==> config.mk <==
export PLATFORM = ihp-sg13g2
export DESIGN_NAME = online_ccm_serial
export DESIGN_NICKNAME = d
export VERILOG_FILES = /design/src/rtl/online_pkg.sv /design/src/rtl/online_adder_serial.sv /design/src/rtl/online_ccm_serial.sv
export SDC_FILE = /design/constraint.sdc
export NUM_CORES = 1
export LEC_CHECK = 0
export BUFFER_PORTS_ARGS = -buffer_cell sg13g2_buf_1
export CAP_MARGIN = 5
export CORE_MARGIN = 25
export CORE_UTILIZATION = 38
export DETAILED_ROUTE_END_ITERATION = 8
export PLACE_DENSITY = 0.55
export SLEW_MARGIN = 20
export SYNTH_ARGS = -nofsm -noshare
export SYNTH_HDL_FRONTEND = slang
export SYNTH_HIERARCHICAL = 1
export SYNTH_SLANG_ARGS = --single-unit
export TNS_END_PERCENT = 30
==> constraint.sdc <==
create_clock -name clk -period 1.6 [get_ports clk]
set_input_delay 0.16 -clock clk [delete_from_list [all_inputs] [get_ports clk]]
set_output_delay 0.16 -clock clk [all_outputs]
set_load 0.1 [all_outputs]
==> src/rtl/online_pkg.sv <==
// Shared radix-2 signed-digit types and helpers for the online arithmetic blocks.
// A digit is {plus, minus}; 2'b11 is a legal but non-canonical zero.
package online_pkg;

    typedef logic [1:0] digit_t;

    localparam digit_t DIG_ZERO = 2'b00;
    localparam digit_t DIG_POS  = 2'b10;
    localparam digit_t DIG_NEG  = 2'b01;

    localparam int ONLINE_DELAY = 2;

    typedef enum logic [1:0] {
        S_IDLE,
        S_LOAD,
        S_FLUSH
    } ccm_state_e;

    function automatic digit_t dig_neg(input digit_t d);
        return {d[0], d[1]};
    endfunction

    function automatic logic signed [1:0] dig_val(input digit_t d);
        case (d)
            DIG_POS: return 2'sb01;
            DIG_NEG: return 2'sb11;
            default: return 2'sb00;
        endcase
    endfunction

    function automatic digit_t dig_enc(input logic signed [1:0] v);
        case (v)
            2'sb01:  return DIG_POS;
            2'sb11:  return DIG_NEG;
            default: return DIG_ZERO;
        endcase
    endfunction

endpackage

==> src/rtl/online_adder_serial.sv <==
// Digit-serial radix-2 signed-digit online adder, online delay 2.
// Each step takes a_k, b_k and registers z_(k-2) on its output.
module online_adder_serial
    import online_pkg::*;
(
    input  logic   clk,
    input  logic   rst,
    input  logic   step,
    input  logic   clr,
    input  digit_t a,
    input  digit_t b,
    output digit_t z
);

    logic signed [2:0] p_q, p_d, p_cur;
    logic signed [1:0] w_q, w_d;
    digit_t            z_q, z_d;
    logic signed [1:0] va, vb, t, w, zs;

    always_comb begin
        va    = dig_val(a);
        vb    = dig_val(b);
        p_cur = {va[1], va} + {vb[1], vb};
        t     = 2'sb00;
        w     = 2'sb00;
        // split p_(k-1) = 2t + w, choosing w so it cannot collide with t_k
        case (p_q)
            3'b010: t = 2'sb01;
            3'b110: t = 2'sb11;
            3'b001: begin
                if (!p_cur[2]) begin
                    t = 2'sb01;
                    w = 2'sb11;
                end else begin
                    w = 2'sb01;
                end
            end
            3'b111: begin
                if (!p_cur[2]) begin
                    w = 2'sb11;
                end else begin
                    t = 2'sb11;
                    w = 2'sb01;
                end
            end
            default: ;
        endcase
        zs  = w_q + t;
        p_d = p_q;
        w_d = w_q;
        z_d = z_q;
        if (clr) begin
            p_d = '0;
            w_d = '0;
            z_d = DIG_ZERO;
        end else if (step) begin
            p_d = p_cur;
            w_d = w;
            z_d = dig_enc(zs);
        end
    end

    always_ff @(posedge clk or posedge rst) begin
        if (rst) begin
            p_q <= '0;
            w_q <= '0;
            z_q <= DIG_ZERO;
        end else begin
            p_q <= p_d;
            w_q <= w_d;
            z_q <= z_d;
        end
    end

    assign z = z_q;

endmodule

==> src/rtl/online_ccm_serial.sv <==
// Online constant multiplier y = x*(1 +/- 2^-SHIFT) on MSD-first digit streams.
// Subtract mode exists only when ONLINE_CCM_SUB_EN is defined.
module online_ccm_serial
    import online_pkg::*;
#(
    parameter int DIGITS = 8,
    parameter int SHIFT  = 1
) (
    input  logic       clk,
    input  logic       rst,
    input  logic       in_valid,
    output logic       in_ready,
    input  logic [1:0] in_digit,
    input  logic       mode_sub,
    output logic       out_valid,
    output logic [1:0] out_digit,
    output logic       out_first,
    output logic       out_last
);

    localparam int M    = DIGITS + SHIFT;
    localparam int LAST = M + ONLINE_DELAY;
    localparam int CW   = $clog2(LAST + 1);

    ccm_state_e          state_q, state_d;
    logic [CW-1:0]       cnt_q, cnt_d, k;
    digit_t [SHIFT-1:0]  dl_q, dl_d;
    logic                emit_q, emit_d, first_q, first_d, last_q, last_d;
    logic                out_valid_q, out_valid_d;
    digit_t              out_digit_q, out_digit_d;
    logic                out_first_q, out_first_d, out_last_q, out_last_d;
    logic                beat, step, clr;
    digit_t              x_in, b_in, z;

    assign in_ready = (state_q != S_FLUSH);
    assign beat     = in_valid & in_ready;
    assign step     = beat | (state_q == S_FLUSH);
    assign k        = cnt_q + CW'(1);
    assign clr      = (state_q == S_IDLE) & ~beat;
    assign x_in     = (beat && in_digit != 2'b11) ? in_digit : DIG_ZERO;

`ifdef ONLINE_CCM_SUB_EN
    logic mode_q, mode_d;

    always_comb begin
        mode_d = mode_q;
        if (state_q == S_IDLE && beat) mode_d = mode_sub;
    end

    always_ff @(posedge clk or posedge rst) begin
        if (rst) mode_q <= 1'b0;
        else     mode_q <= mode_d;
    end

    assign b_in = mode_q ? dig_neg(dl_q[SHIFT-1]) : dl_q[SHIFT-1];
`else
    logic unused_mode;
    assign unused_mode = mode_sub;
    assign b_in        = dl_q[SHIFT-1];
`endif

    always_comb begin
        state_d = state_q;
        cnt_d   = cnt_q;
        unique case (state_q)
            S_IDLE: begin
                if (beat) begin
                    state_d = S_LOAD;
                    cnt_d   = CW'(1);
                end
            end
            S_LOAD: begin
                if (beat) begin
                    cnt_d = k;
                    if (k == CW'(DIGITS)) state_d = S_FLUSH;
                end
            end
            S_FLUSH: begin
                cnt_d = k;
                if (k == CW'(LAST)) begin
                    state_d = S_IDLE;
                    cnt_d   = '0;
                end
            end
            default: begin
                state_d = S_IDLE;
                cnt_d   = '0;
            end
        endcase
    end

    always_comb begin
        dl_d = dl_q;
        if (step) begin
            for (int i = SHIFT - 1; i > 0; i--) dl_d[i] = dl_q[i-1];
            dl_d[0] = x_in;
        end
    end

    // the adder holds z_(k-2) after step k; this stage tags it for the output register
    always_comb begin
        emit_d      = step && (k >= CW'(2));
        first_d     = step && (k == CW'(2));
        last_d      = step && (k == CW'(LAST));
        out_valid_d = emit_q;
        out_digit_d = emit_q ? z : DIG_ZERO;
        out_first_d = first_q;
        out_last_d  = last_q;
    end

    always_ff @(posedge clk or posedge rst) begin
        if (rst) begin
            state_q     <= S_IDLE;
            cnt_q       <= '0;
            dl_q        <= '0;
            emit_q      <= 1'b0;
            first_q     <= 1'b0;
            last_q      <= 1'b0;
            out_valid_q <= 1'b0;
            out_digit_q <= DIG_ZERO;
            out_first_q <= 1'b0;
            out_last_q  <= 1'b0;
        end else begin
            state_q     <= state_d;
            cnt_q       <= cnt_d;
            dl_q        <= dl_d;
            emit_q      <= emit_d;
            first_q     <= first_d;
            last_q      <= last_d;
            out_valid_q <= out_valid_d;
            out_digit_q <= out_digit_d;
            out_first_q <= out_first_d;
            out_last_q  <= out_last_d;
        end
    end

    online_adder_serial u_add (
        .clk  (clk),
        .rst  (rst),
        .step (step),
        .clr  (clr),
        .a    (x_in),
        .b    (b_in),
        .z    (z)
    );

    assign out_valid = out_valid_q;
    assign out_digit = out_digit_q;
    assign out_first = out_first_q;
    assign out_last  = out_last_q;

endmodule

# Word level (Yosys, flattened, before mapping)
# Index checks and enable logic that the tools add are counted.
[op_classes]
n_eq_ne = 21
reduce_logical = 9
shifts = 0
div_mod_pow = 0
mul = 0
add_sub_neg = 3
n_bitwise = 4
magnitude_cmp = 1
mux = 25
[op_table]
columns = ["operator", "count"]
rows = [
  ["two-way mux 2 bit", 13],
  ["two-way mux 4 bit", 3],
  ["case mux 2 bit (2 select lines)", 3],
  ["case mux 4 bit (3 select lines)", 1],
  ["!= test 2 bit (second input constant)", 5],
  ["== test 2 x 1 -> 1 bit (second input constant)", 4],
  ["== test 2 bit (second input constant)", 4],
  ["== test 4 bit (second input constant)", 2],
  ["case mux 2 bit (4 select lines)", 1],
  ["== test 3 bit (second input constant)", 2],
  ["two-way mux 3 bit", 2],
  ["case mux 2 bit (3 select lines)", 1],
  ["adder 4 x 1 -> 4 bit (second input constant)", 1],
  ["== test 4 x 2 -> 1 bit (second input constant)", 1],
  [">= comparator 4 x 2 -> 1 bit (second input constant)", 1],
  ["logical AND 1 bit", 4],
  ["AND reduction 4 bit", 1],
  ["adder 2 x 2 -> 3 bit", 1],
  ["== test 3 x 1 -> 1 bit (second input constant)", 1],
  ["== test 3 x 2 -> 1 bit (second input constant)", 1],
  ["adder 2 bit", 1],
  ["bitwise AND 1 bit", 2],
  ["zero test 2 bit", 1],
  ["!= test 2 x 1 -> 1 bit (second input constant)", 1],
  ["6 further kinds", 6],
]
[word_totals]
input_bits = 6
mem_count = 0
ramBits = 0
word_cells = 76
regBits = 23
out_inout_bits = 6
rom_bits = 0
latchBits = 0

# Logic depth before layout (Yosys ltp)
# Gate-level depths: netlist of the first run.
[depth]
word_depth = 14
ltp_mapped = 9
depth_no_buf = 8

# By module
# The synthesis of the first run kept the hierarchy.
[by_module_without_submodules]
columns = ["mod", "instances", "cells_per_inst", "seq_area_each_um2", "area_per_inst_um2"]
rows = [
  ["online_ccm_serial", 1, 82, 783.8, 1527.7],
  ["online_adder_serial", 1, 58, 342.9, 827.3],
]

# Least setup slack after synthesis of the first run
# OpenSTA, ideal clock, no wires.
[synth_timing]
path_kind = "register to register"
startpoint = "register state_q[0]"
endpoint = "register u_add.z_q[1] (netlist: u_add/z[1])"
path_stages_with_launch = 10
arrival_ps = 1175
t_required_ps = 1473
setup_slack_ps = 298
setup_ps = 127
synth_period_minus_slack_ps = 1302
path_buffers = 1
path_cell_list = "dfrbpq_1 buf_8 nor2b_2 nor2_1 nand2b_1 o21ai_1 or3_1 nand4_1 or3_1 o21ai_1"
[synth_between]
elab_chain_len = 14
elab_cells_between_ends = 23
cone_classes = "2 x add/sub; 6 x eq/ne; 8 x mux; 4 x bitwise; 3 x reduce/logical"
[synth_rtl]
columns = ["item", "line_no", "source"]
rows = [
  ["start: declaration", "online_ccm_serial.sv:25", "ccm_state_e state_q, state_d;"],
  ["start signal: assignment", "online_ccm_serial.sv:124", "state_q <= state_d;"],
  ["!= test 2 bit (*)", "online_ccm_serial.sv:35", "assign in_ready = (state_q != S_FLUSH);"],
  ["bitwise AND 1 bit (*)", "online_ccm_serial.sv:36", "assign beat = in_valid & in_ready;"],
  ["logical AND 1 bit (*)", "online_ccm_serial.sv:40", "assign x_in = (beat && in_digit != 2'b11) ? in_digit : DIG_ZERO;"],
  ["two-way mux 2 bit (*)", "online_ccm_serial.sv:40", ""],
  ["net x_in[1]", "online_ccm_serial.sv:33", "digit_t x_in, b_in, z;"],
  ["== test 2 x 1 -> 1 bit / == test 2 bit (equally long branches)", "online_pkg.sv:24", "case (d)"],
  ["case mux 2 bit (2 select lines) (*)", "online_pkg.sv:24", ""],
  ["adder 2 x 2 -> 3 bit (*)", "online_adder_serial.sv:23", "p_cur = {va[1], va} + {vb[1], vb};"],
  ["two-way mux 2 bit / two-way mux 1 bit (equally long branches)", "online_adder_serial.sv:39, online_adder_serial.sv:31", ""],
  ["case mux 2 bit (4 select lines) (*)", "online_adder_serial.sv:27", "case (p_q)"],
  ["adder 2 bit (*)", "online_adder_serial.sv:48", "zs = w_q + t;"],
  ["== test 2 bit / == test 2 x 1 -> 1 bit (equally long branches)", "online_pkg.sv:32", "case (v)"],
  ["case mux 2 bit (2 select lines) (*)", "online_pkg.sv:32", ""],
  ["two-way mux 2 bit (*)", "online_adder_serial.sv:56", "end else if (step) begin"],
  ["two-way mux 2 bit (*)", "online_adder_serial.sv:52", "if (clr) begin"],
  ["end signal: assignment", "online_adder_serial.sv:71", "z_q <= z_d;"],
  ["end: declaration", "online_adder_serial.sv:17", "digit_t z_q, z_d;"],
]
# The timed path passes the listed nets; every way through them passes the cells marked *. The select of a mux whose other input is x is not followed.
# A chain may end at the register's enable or synchronous reset.

# Worst setup path after layout of the first run
[layout_timing]
startpoint = "register state_q[1]"
endpoint = "register u_add.z_q[1] (netlist: u_add/z[1])"
# The elaborated chain is that of the path after synthesis.

==> flow_summary.json, run 1 <==
{
  "status": "completed",
  "ys_seq_area_frac": 0.4784,
  "tap_cells": 0,
  "antenna_found_initial": 0,
  "synth.area.mux_share": 0.007704,
  "io_buffers": 10,
  "synth-compound-area-share": 0.1094,
  "hp-start": "in_digit[0]",
  "synth.top_cells.by_area": "dfrbpq_1, buf_8, nor2_1",
  "hold_path.class": "input port to register",
  "rsz0062_at_grt": "no",
  "clk_pin_slew_worst_paths_ns": 0.05,
  "p_leak_nw": 222.0,
  "cts_buffers": 5,
  "startpoint_type": "register",
  "finalClockSkew_ns": 0.006609,
  "syn_area_per_cell_um2": 16.82,
  "critPathMaxStageDelay_ns": 0.25,
  "die_y_um": 128.7,
  "core_um2": 5915,
  "fp.dieW_um": 128.7,
  "gr-total-overflow": 0,
  "via_count": 1012,
  "final.setup.worst_slack_ns": 0.1190,
  "dr.pass1.iters": 4,
  "worst-setup-path-type": "register to register",
  "synth_area_um2": 2355,
  "wl_per_cell_um": 22.32,
  "nets": 170,
  "r2r_end": "u_add/z[1]",
  "tightest_slew_ns": 0.4225,
  "internal-power_w": 0.001323,
  "dieArea_um2": 16570,
  "synth_xor_area_frac": 0.04314,
  "synth_top_area_frac": 0.4784,
  "yosys.area_share.simple": 0.2704,
  "ys_types": 29,
  "cts_htree_levels": 2,
  "grt_pass1_wl_um": 5803,
  "cts.repair.resized": 0,
  "num_antenna_cells": 0,
  "relSlewSlack": 0.8315,
  "crit_path_end_kind": "register",
  "ctsHoldBuffers": 0,
  "grt_pass1_vias": 1025,
  "path_cells": "nor2b_2, nor2_1, nand2b_1, o21ai_1, or3_1, nand4_1, or3_1, o21ai_1",
  "synthesis.nets": 146,
  "syn_inst": 140,
  "hold_viol_final": 0,
  "required_ns": 1.66,
  "whs_ns": 0.1729,
  "drt_wl_total_um": 3638,
  "gp_congestion": 0.4643,
  "crit_buf_inv": 0,
  "final_antenna_net_count": 0,
  "synth_top_cell_by_area": "dfrbpq_1",
  "path_depth": 8,
  "fin_crit_ns": 1.481,
  "critPathMaxFanout": 6,
  "drt_iter0_drc": 39,
  "layout-drive-gt1-share": 0.04908,
  "grt_max_degree": 9,
  "cts.sinks": 23,
  "cpLargestDelayFamily": "simple AND/OR/NAND/NOR gates",
  "fillers": 386,
  "tns_ns": 0,
  "cts-root-buf": "buf_4",
  "synth_warnings": 4,
  "tritoncts": "built",
  "fmax_ghz": 0.6752,
  "netSwitchingPower_w": 0.0005349,
  "finalSetupViolations": 0,
  "report.final.slew_viol_count": 0,
  "design_area_um2": 2446,
  "track_usage": 0.03118,
  "rows": 20,
  "pwr-share-seq": 0.576,
  "hold_end": "b_in[0]",
  "drv_fanout": 0,
  "place_ws_ns": 0.1112,
  "ir_drop_mv": 3.714,
  "mostFrequentLayoutCells": "dfrbpq_1, buf_1, nor2_1",
  "synth-seq-cells": 23,
  "areaGrowthSynthToFinish_pct": 3.852,
  "slowest_stage": "dfrbpq_1",
  "dp_hpwl_um": 2812,
  "r2r_start": "state_q[1]",
  "arrival_ns": 1.54,
  "synth_comb_area_leader": "simple AND/OR/NAND/NOR gates",
  "hold_depth": 3,
  "swShare": 0.2879,
  "start_util": 0.3982,
  "ios": 12,
  "cts_setup_buffers": 0,
  "final_cell_count_no_fill": 163,
  "placed_area_um2": 2368,
  "r2r_cells": 8,
  "drc": 0,
  "powerDensity_nw_per_um2": 759.5,
  "comb_power_share": 0.294,
  "p_clk_frac": 0.130,
  "dp.cells": 157,
  "viasPerCell": 6.209,
  "clk_latency_ns": 0.19,
  "clockBufferDepth": 2,
  "cap_violations": 0,
  "min_period_over_period": 0.9256,
  "regToRegSetupSlack_ns": 0.12
}
power by group through the flow:
stage | Clock, W | Combinational [W] | Sequential (W)
floorplan | 0 | 0.000472 | 0.00115
global placement | 0 | 0.000533 | 0.00108
detailed placement | 0 | 0.000548 | 0.00108
CTS | 0.000250 | 0.000549 | 0.00107
global route | 0.000269 | 0.000597 | 0.00109
finish | 0.000241 | 0.000547 | 0.00107
tightest hold or removal path: cells and delay by family:
family	cells	cell delay [ns]
compound gates	1	0.06
simple gates	1	0.05
buf+inv	1	0.06
Yosys cell counts (all sizes together):
cell    count
a21o        1
a21oi       6
a221oi      6
a22oi       2
and2        5
and4        1
buf         6
dfrbpq     23
inv        11
mux2        1
nand2      12
nand2b      3
nand3       4
nand3b      7
nand4       1
nor2       13
nor2b       7
nor3        8
nor4        4
o21ai       9
or2         1
or3         2
xnor2       4
xor2        3
worst max path at each step:
stage,to,start
6_report,u_add/z[1],state_q[1]
5_1_grt,u_add/z[1],state_q[1]
4_1_cts,u_add/z[1],state_q[1]
2_1_floorplan,u_add/z[1],state_q[0]
3_3_place_gp,u_add/z[1],in_valid
3_5_place_dp,u_add/z[1],in_valid
per-layer routing:
layer	wire (um)	GRT usage	vias to the layer above
Metal4	6	0	0
Metal5	0	0	-
Metal3	1763	0.05423	4
Metal1	-	-	549
Metal2	1869	0.07249	459
sequential cells by signal, summed over array words and instances (netlist names):
| signal | cells |
|---|---|
| b_in | 2 |
| out_valid | 1 |
| u_add/w_q | 2 |
| u_add/z | 2 |
| emit_q | 1 |
| out_digit | 2 |
| out_last | 1 |
| state_q | 2 |
| first_q | 1 |
| last_q | 1 |
| u_add/p_q | 3 |
| out_first | 1 |
| cnt_q | 4 |
through the flow:
stage	power (W)	util
after floorplan	0.001619	-
after global placement	0.001610	0.4003
after detailed placement	0.001628	0.4003
after CTS	0.001869	0.4135
after global routing	0.001952	0.4135
final	0.001858	0.4135
logic make-up after synthesis:
group,Yosys count
xor+xnor,7
mux,1
compound gates,24
flops,23
buf+inv,17
simple gates,68
layout make-up:
class	count	area, um^2	area share
multi-input cells	100	1014	0.4147
clock inverters	1	5.443	0.002226
clock buffers	5	72.58	0.02967
repair buffers	23	166.9	0.06825
flip-flops and latches	23	1127	0.4607
inverters	11	59.88	0.02448
(Power assumes the default switching activity.)
==> run 2: changes to the inputs <==
--- a/config.mk
+++ b/config.mk
@@ -5,6 +5,7 @@
 export SDC_FILE = /design/constraint.sdc
 export NUM_CORES = 1
 export LEC_CHECK = 0
+export ABC_AREA = 1
 export BUFFER_PORTS_ARGS = -buffer_cell sg13g2_buf_1
 export CAP_MARGIN = 5
 export CORE_MARGIN = 25
==> flow_summary.json, run 2 <==
{
  "track_usage": 0.03006,
  "syn_inst": 151,
  "netSwitchingPower_w": 0.0005994,
  "internal-power_w": 0.001348,
  "cts_setup_buffers": 0,
  "dr.pass1.iters": 4,
  "num_antenna_cells": 0,
  "hold_path.class": "register to register",
  "drv_fanout": 0,
  "powerDensity_nw_per_um2": 823.2,
  "relSlewSlack": 0.8270,
  "p_clk_frac": 0.122,
  "drt_wl_total_um": 3119,
  "viasPerCell": 5.402,
  "slowest_stage": "dfrbpq_1",
  "gp_congestion": 0.4873,
  "mostFrequentLayoutCells": "nand2_1, inv_1, dfrbpq_1",
  "synthesis.nets": 157,
  "syn_area_per_cell_um2": 14.56,
  "wl_per_cell_um": 18.46,
  "path_cells": "nor2_2, inv_2, nand4_1, inv_1, xor2_1, nand2_2, nand2_2, nand2_2, nand2_2, nand2_2, nand3_1, nand2_1, nor2b_1, nand2_1, nand2_1",
  "ys_seq_area_frac": 0.5124,
  "cpLargestDelayFamily": "simple AND/OR/NAND/NOR gates",
  "hold_viol_final": 0,
  "fp.dieW_um": 126.1,
  "synth.most_common_cell": "nand2_1",
  "startpoint_type": "register",
  "grt_max_degree": 9,
  "final_antenna_net_count": 0,
  "start_util": 0.4063,
  "fin_crit_ns": 1.419,
  "worst-setup-path-type": "register to register",
  "report.final.slew_viol_count": 0,
  "crit_buf_inv": 2,
  "antenna_found_initial": 0,
  "tns_ns": 0,
  "cts-root-buf": "buf_4",
  "hold_depth": 0,
  "cp_common_cell": "nand2_2",
  "critPathMaxFanout": 4,
  "dp.cells": 163,
  "grt_pass1_vias": 979,
  "p_leak_nw": 196.4,
  "finalClockSkew_ns": 0.004702,
  "drc": 0,
  "ios": 12,
  "layout-drive-gt1-share": 0.1538,
  "synth_area_um2": 2199,
  "cap_violations": 0,
  "tap_cells": 0,
  "min_period_over_period": 0.8866,
  "reg_top3": "cnt_q x4, u_add/p_q x3",
  "dp_hpwl_um": 2494,
  "critPathMaxStageDelay_ns": 0.22,
  "pwr-share-seq": 0.576,
  "cts.sinks": 23,
  "crit_path_end_kind": "register",
  "rows": 19,
  "synthTopCellsByCount": "nand2_1, inv_1, dfrbpq_1",
  "status": "completed",
  "tritoncts": "built",
  "synth_warnings": 4,
  "final_cell_count_no_fill": 169,
  "tightest_slew_ns": 0.4338,
  "required_ns": 1.67,
  "clk_latency_ns": 0.19,
  "path_depth": 15,
  "nets": 176,
  "rsz0062_at_grt": "no",
  "drt_iter0_drc": 56,
  "synth_top_flop_cell": "dfrbpq_1",
  "synth_top_cell_by_area": "dfrbpq_1",
  "synth.top_cells.by_area": "dfrbpq_1, nand2_1, inv_1",
  "die_y_um": 126.1,
  "swShare": 0.3078,
  "clk_pin_slew_worst_paths_ns": 0.05,
  "gr-total-overflow": 0,
  "clockBufferDepth": 2,
  "fmax_ghz": 0.7049,
  "final_common_cell": "nand2_1",
  "arrival_ns": 1.49,
  "ys_types": 19,
  "whs_ns": 0.2029,
  "synth_top_area_frac": 0.5124,
  "dieArea_um2": 15890,
  "regMostFlops": "cnt_q",
  "cts_htree_levels": 2,
  "largest_register_ffs": 4,
  "cts.repair.resized": 0,
  "via_count": 913,
  "place_ws_ns": 0.1736,
  "final.setup.worst_slack_ns": 0.1814,
  "synth-seq-cells": 23,
  "ctsHoldBuffers": 0,
  "ir_drop_mv": 8.861,
  "comb_power_share": 0.302,
  "finalSetupViolations": 0,
  "core_um2": 5412,
  "areaGrowthSynthToFinish_pct": 7.591,
  "grt_pass1_wl_um": 5342,
  "io_buffers": 10,
  "r2r_cells": 15,
  "cts_buffers": 5
}
## run 2: cell types whose count changed after synthesis, sizes merged, moves of 4 or more
cell	before	now
nor4	4	0
a221oi	6	0
nor3	8	3
nand3b	7	0
buf	6	0
inv	11	30
and2	5	1
nand2	12	43
## run 2: worst register-to-register path, delay by kind of cell (launching register included)
family	cells	stage delay, ns
buf+inv	2	0.15
xor+xnor	1	0.17
simple gates	12	0.77
flops	1	0.22
## run 2: cell type report
type	instances	area, um^2
inverters	30	176.0
clock inverters	1	5.443
multi-input cells	98	898.1
fillers	346	3046
clock buffers	5	72.58
repair buffers	12	87.09
flip-flops and latches	23	1127
## run 2: path summary, 6_finish.rpt
kind	slack, ns	endpoint	from
worst max-delay path	0.18	u_add/z[1]	state_q[0]
worst min-delay path	0.20	out_first	first_q
worst max register to register	0.18	u_add/z[1]	state_q[0]
worst min register to register	0.20	out_first	first_q
max in group asynchronous	1.04	cnt_q[0]	rst
min in group asynchronous	0.35	out_last	rst
## run 2: kinds of logic (layout without fill, tap and decap cells)
group                     count (synthesis)  count (layout)  share of synthesized area
DFF                                      23              23                     0.5124
and+or+nand+nor                          75              75                     0.2954
xor gates and xnor gates                  6               6                    0.03960
buffers and inverters                    30              48                    0.07921
AOI/OAI and AO/OA                        17              17                    0.07343
## run 2: routing by layer
metal   wire, um  up-vias  share of wire  track usage
Metal5         0        -              0            0
Metal2      1592      387           0.51      0.07352
Metal1         -      516              -            -
Metal4        39        0          0.013            0
Metal3      1487       10           0.48      0.04937
## run 2: power groups by stage
stage | Clock [W] | Combinational [W] | Sequential [W]
after global placement | 0 | 0.000579 | 0.00113
final | 0.000238 | 0.000588 | 0.00112
after floorplan | 0 | 0.000378 | 0.00123
after CTS | 0.000246 | 0.000594 | 0.00112
after detailed placement | 0 | 0.000592 | 0.00113
after global routing | 0.000268 | 0.000655 | 0.00114
## run 2: through the flow
| stage | util | total power [W] | instance area [um^2] |
|---|---|---|---|
| floorplan | - | 0.001609 | 2201 |
| global placement | 0.4227 | 0.001710 | 2288 |
| detailed placement | 0.4227 | 0.001726 | 2288 |
| CTS | 0.4371 | 0.001963 | 2366 |
| global route | 0.4371 | 0.002062 | 2366 |
| finish | 0.4371 | 0.001948 | 2366 |
==> run 3: changes to the inputs <==
--- a/config.mk
+++ b/config.mk
@@ -8,7 +8,7 @@
 export ABC_AREA = 1
 export BUFFER_PORTS_ARGS = -buffer_cell sg13g2_buf_1
 export CAP_MARGIN = 5
-export CORE_MARGIN = 25
+export CORE_MARGIN = 30
 export CORE_UTILIZATION = 38
 export DETAILED_ROUTE_END_ITERATION = 8
 export PLACE_DENSITY = 0.55
==> flow_summary.json, run 3 (synthesis gave the netlist of run 2 again) <==
{
  "path_cells": "inv_4, nor2_2, inv_2, nand4_1, inv_2, nor2b_2, nand2_1, nand2_2, nand2_2, nand2_2, nand2_2, nand2_2, nand2_2, nand2_1, nand2_1, nor2b_1, nand2_1, nand2_1",
  "regMostFlops": "cnt_q",
  "fin_crit_ns": 1.403,
  "clockBufferDepth": 2,
  "grt_max_degree": 9,
  "hold_viol_final": 0,
  "path_depth": 18,
  "r2r_end": "u_add/z[0]",
  "drc": 0,
  "relSlewSlack": 0.8271,
  "status": "completed",
  "worstSetupEndpoint": "u_add/z[0]",
  "fmax_ghz": 0.7128,
  "placed_area_um2": 2288,
  "critPathMaxStageDelay_ns": 0.20,
  "startpoint_type": "register",
  "ir_drop_mv": 2.617,
  "start_util": 0.3860,
  "whs_ns": 0.1953,
  "final_common_cell": "nand2_1",
  "viasPerCell": 5.476,
  "io_buffers": 10,
  "core_um2": 5697,
  "gp_congestion": 0.4774,
  "cts.sinks": 23,
  "drt_iter0_drc": 39,
  "p_leak_nw": 211.7,
  "dr.pass1.iters": 4,
  "layout-drive-gt1-share": 0.1647,
  "wl_per_cell_um": 19.69,
  "mostFrequentLayoutCells": "nand2_1, inv_1, dfrbpq_1",
  "ios": 12,
  "tap_cells": 0,
  "cpLargestDelayFamily": "simple AND/OR/NAND/NOR gates",
  "cts_htree_levels": 2,
  "regArea_um2": 1127,
  "final_antenna_net_count": 0,
  "reg_top3": "cnt_q x4, u_add/p_q x3",
  "arrival_ns": 1.48,
  "crit_path_end_kind": "register",
  "drt_wl_total_um": 3348,
  "cts-root-buf": "buf_4",
  "r2r_start": "state_q[1]",
  "dieArea_um2": 18520,
  "rows": 20,
  "track_usage": 0.02704,
  "clk_pin_slew_worst_paths_ns": 0.05,
  "cp_common_cell": "nand2_2",
  "die_y_um": 136.1,
  "final_cell_count_no_fill": 170,
  "dp_hpwl_um": 2611,
  "fp.dieW_um": 136.1,
  "areaGrowthSynthToFinish_pct": 8.086,
  "grt_pass1_vias": 952,
  "grt_pass1_wl_um": 5508,
  "tns_ns": 0,
  "largest_register_ffs": 4,
  "crit_buf_inv": 3,
  "hold_path.class": "register to register",
  "antenna_found_initial": 0,
  "report.final.slew_viol_count": 0,
  "cap_violations": 0,
  "finalSetupViolations": 0,
  "r2r_cells": 18,
  "powerDensity_nw_per_um2": 822.7,
  "ctsHoldBuffers": 0,
  "critPathMaxFanout": 4,
  "dp.cells": 163,
  "multiInputGateArea_um2": 898.1,
  "total_power_w": 0.001955,
  "gr-total-overflow": 0,
  "drv_fanout": 0,
  "design_area_um2": 2377,
  "clk_latency_ns": 0.19,
  "worst-setup-path-type": "register to register",
  "regToRegSetupSlack_ns": 0.20,
  "slowest_stage": "dfrbpq_1",
  "rsz0062_at_grt": "no",
  "required_ns": 1.67,
  "tritoncts": "built",
  "hold_depth": 0,
  "via_count": 931,
  "num_antenna_cells": 0,
  "min_period_over_period": 0.8769,
  "fillers": 377,
  "nets": 177,
  "cts_buffers": 5,
  "tightest_slew_ns": 0.4335,
  "crit_start": "state_q[1]",
  "finalClockSkew_ns": 0.004542
}
[run 3: how the worst min path moves through the flow]
stage | endpoint | startpoint | slack, ns
6_report | out_last | last_q | 0.20
5_1_grt | out_last | last_q | 0.20
4_1_cts | out_last | last_q | 0.20
3_5_place_dp | out_last | last_q | 0.18
3_3_place_gp | out_first | first_q | 0.18
2_1_floorplan | out_first | first_q | 0.18
[run 3: layout make-up]
class,count,share of cell area
clock buffers,5,0.03053
clock inverters,1,0.002290
inverters,30,0.07557
multi-input cells,98,0.3779
flip-flops and latches,23,0.4740
repair buffers,13,0.03969
[run 3: stage by stage]
step	utilization	setup WS [ns]
5_1_grt	0.4172	0.005175
2_1_floorplan	-	0.1388
3_5_place_dp	0.4016	0.1629
6_report	0.4172	0.1970
3_3_place_gp	0.4016	0.2062
4_1_cts	0.4153	0.1547
[run 3: layer usage]
layer | global-route usage | routed length (um) | up-vias | part of all wire
Metal5 | 0 | 0 | - | 0
Metal3 | 0.04231 | 1448 | 14 | 0.43
Metal2 | 0.06883 | 1850 | 398 | 0.55
Metal1 | - | - | 519 | -
Metal4 | 0 | 49 | 0 | 0.015
[run 3: power by group]
| part | total, W | internal (W) | switching (W) |
|---|---|---|---|
| combinational | 0.000592 | 0.000189 | 0.000404 |
| clock | 0.000238 | 0.000117 | 0.000121 |
| sequential | 0.00112 | 0.00104 | 0.0000817 |
[run 3: repair_timing]
| item | in CTS | in global routing |
|---|---|---|
| hold endpoints to repair | 0 | 0 |
| resized for setup | 0 | 2 |
| setup buffers | 0 | 1 |
| setup endpoints to repair | 0 | 2 |
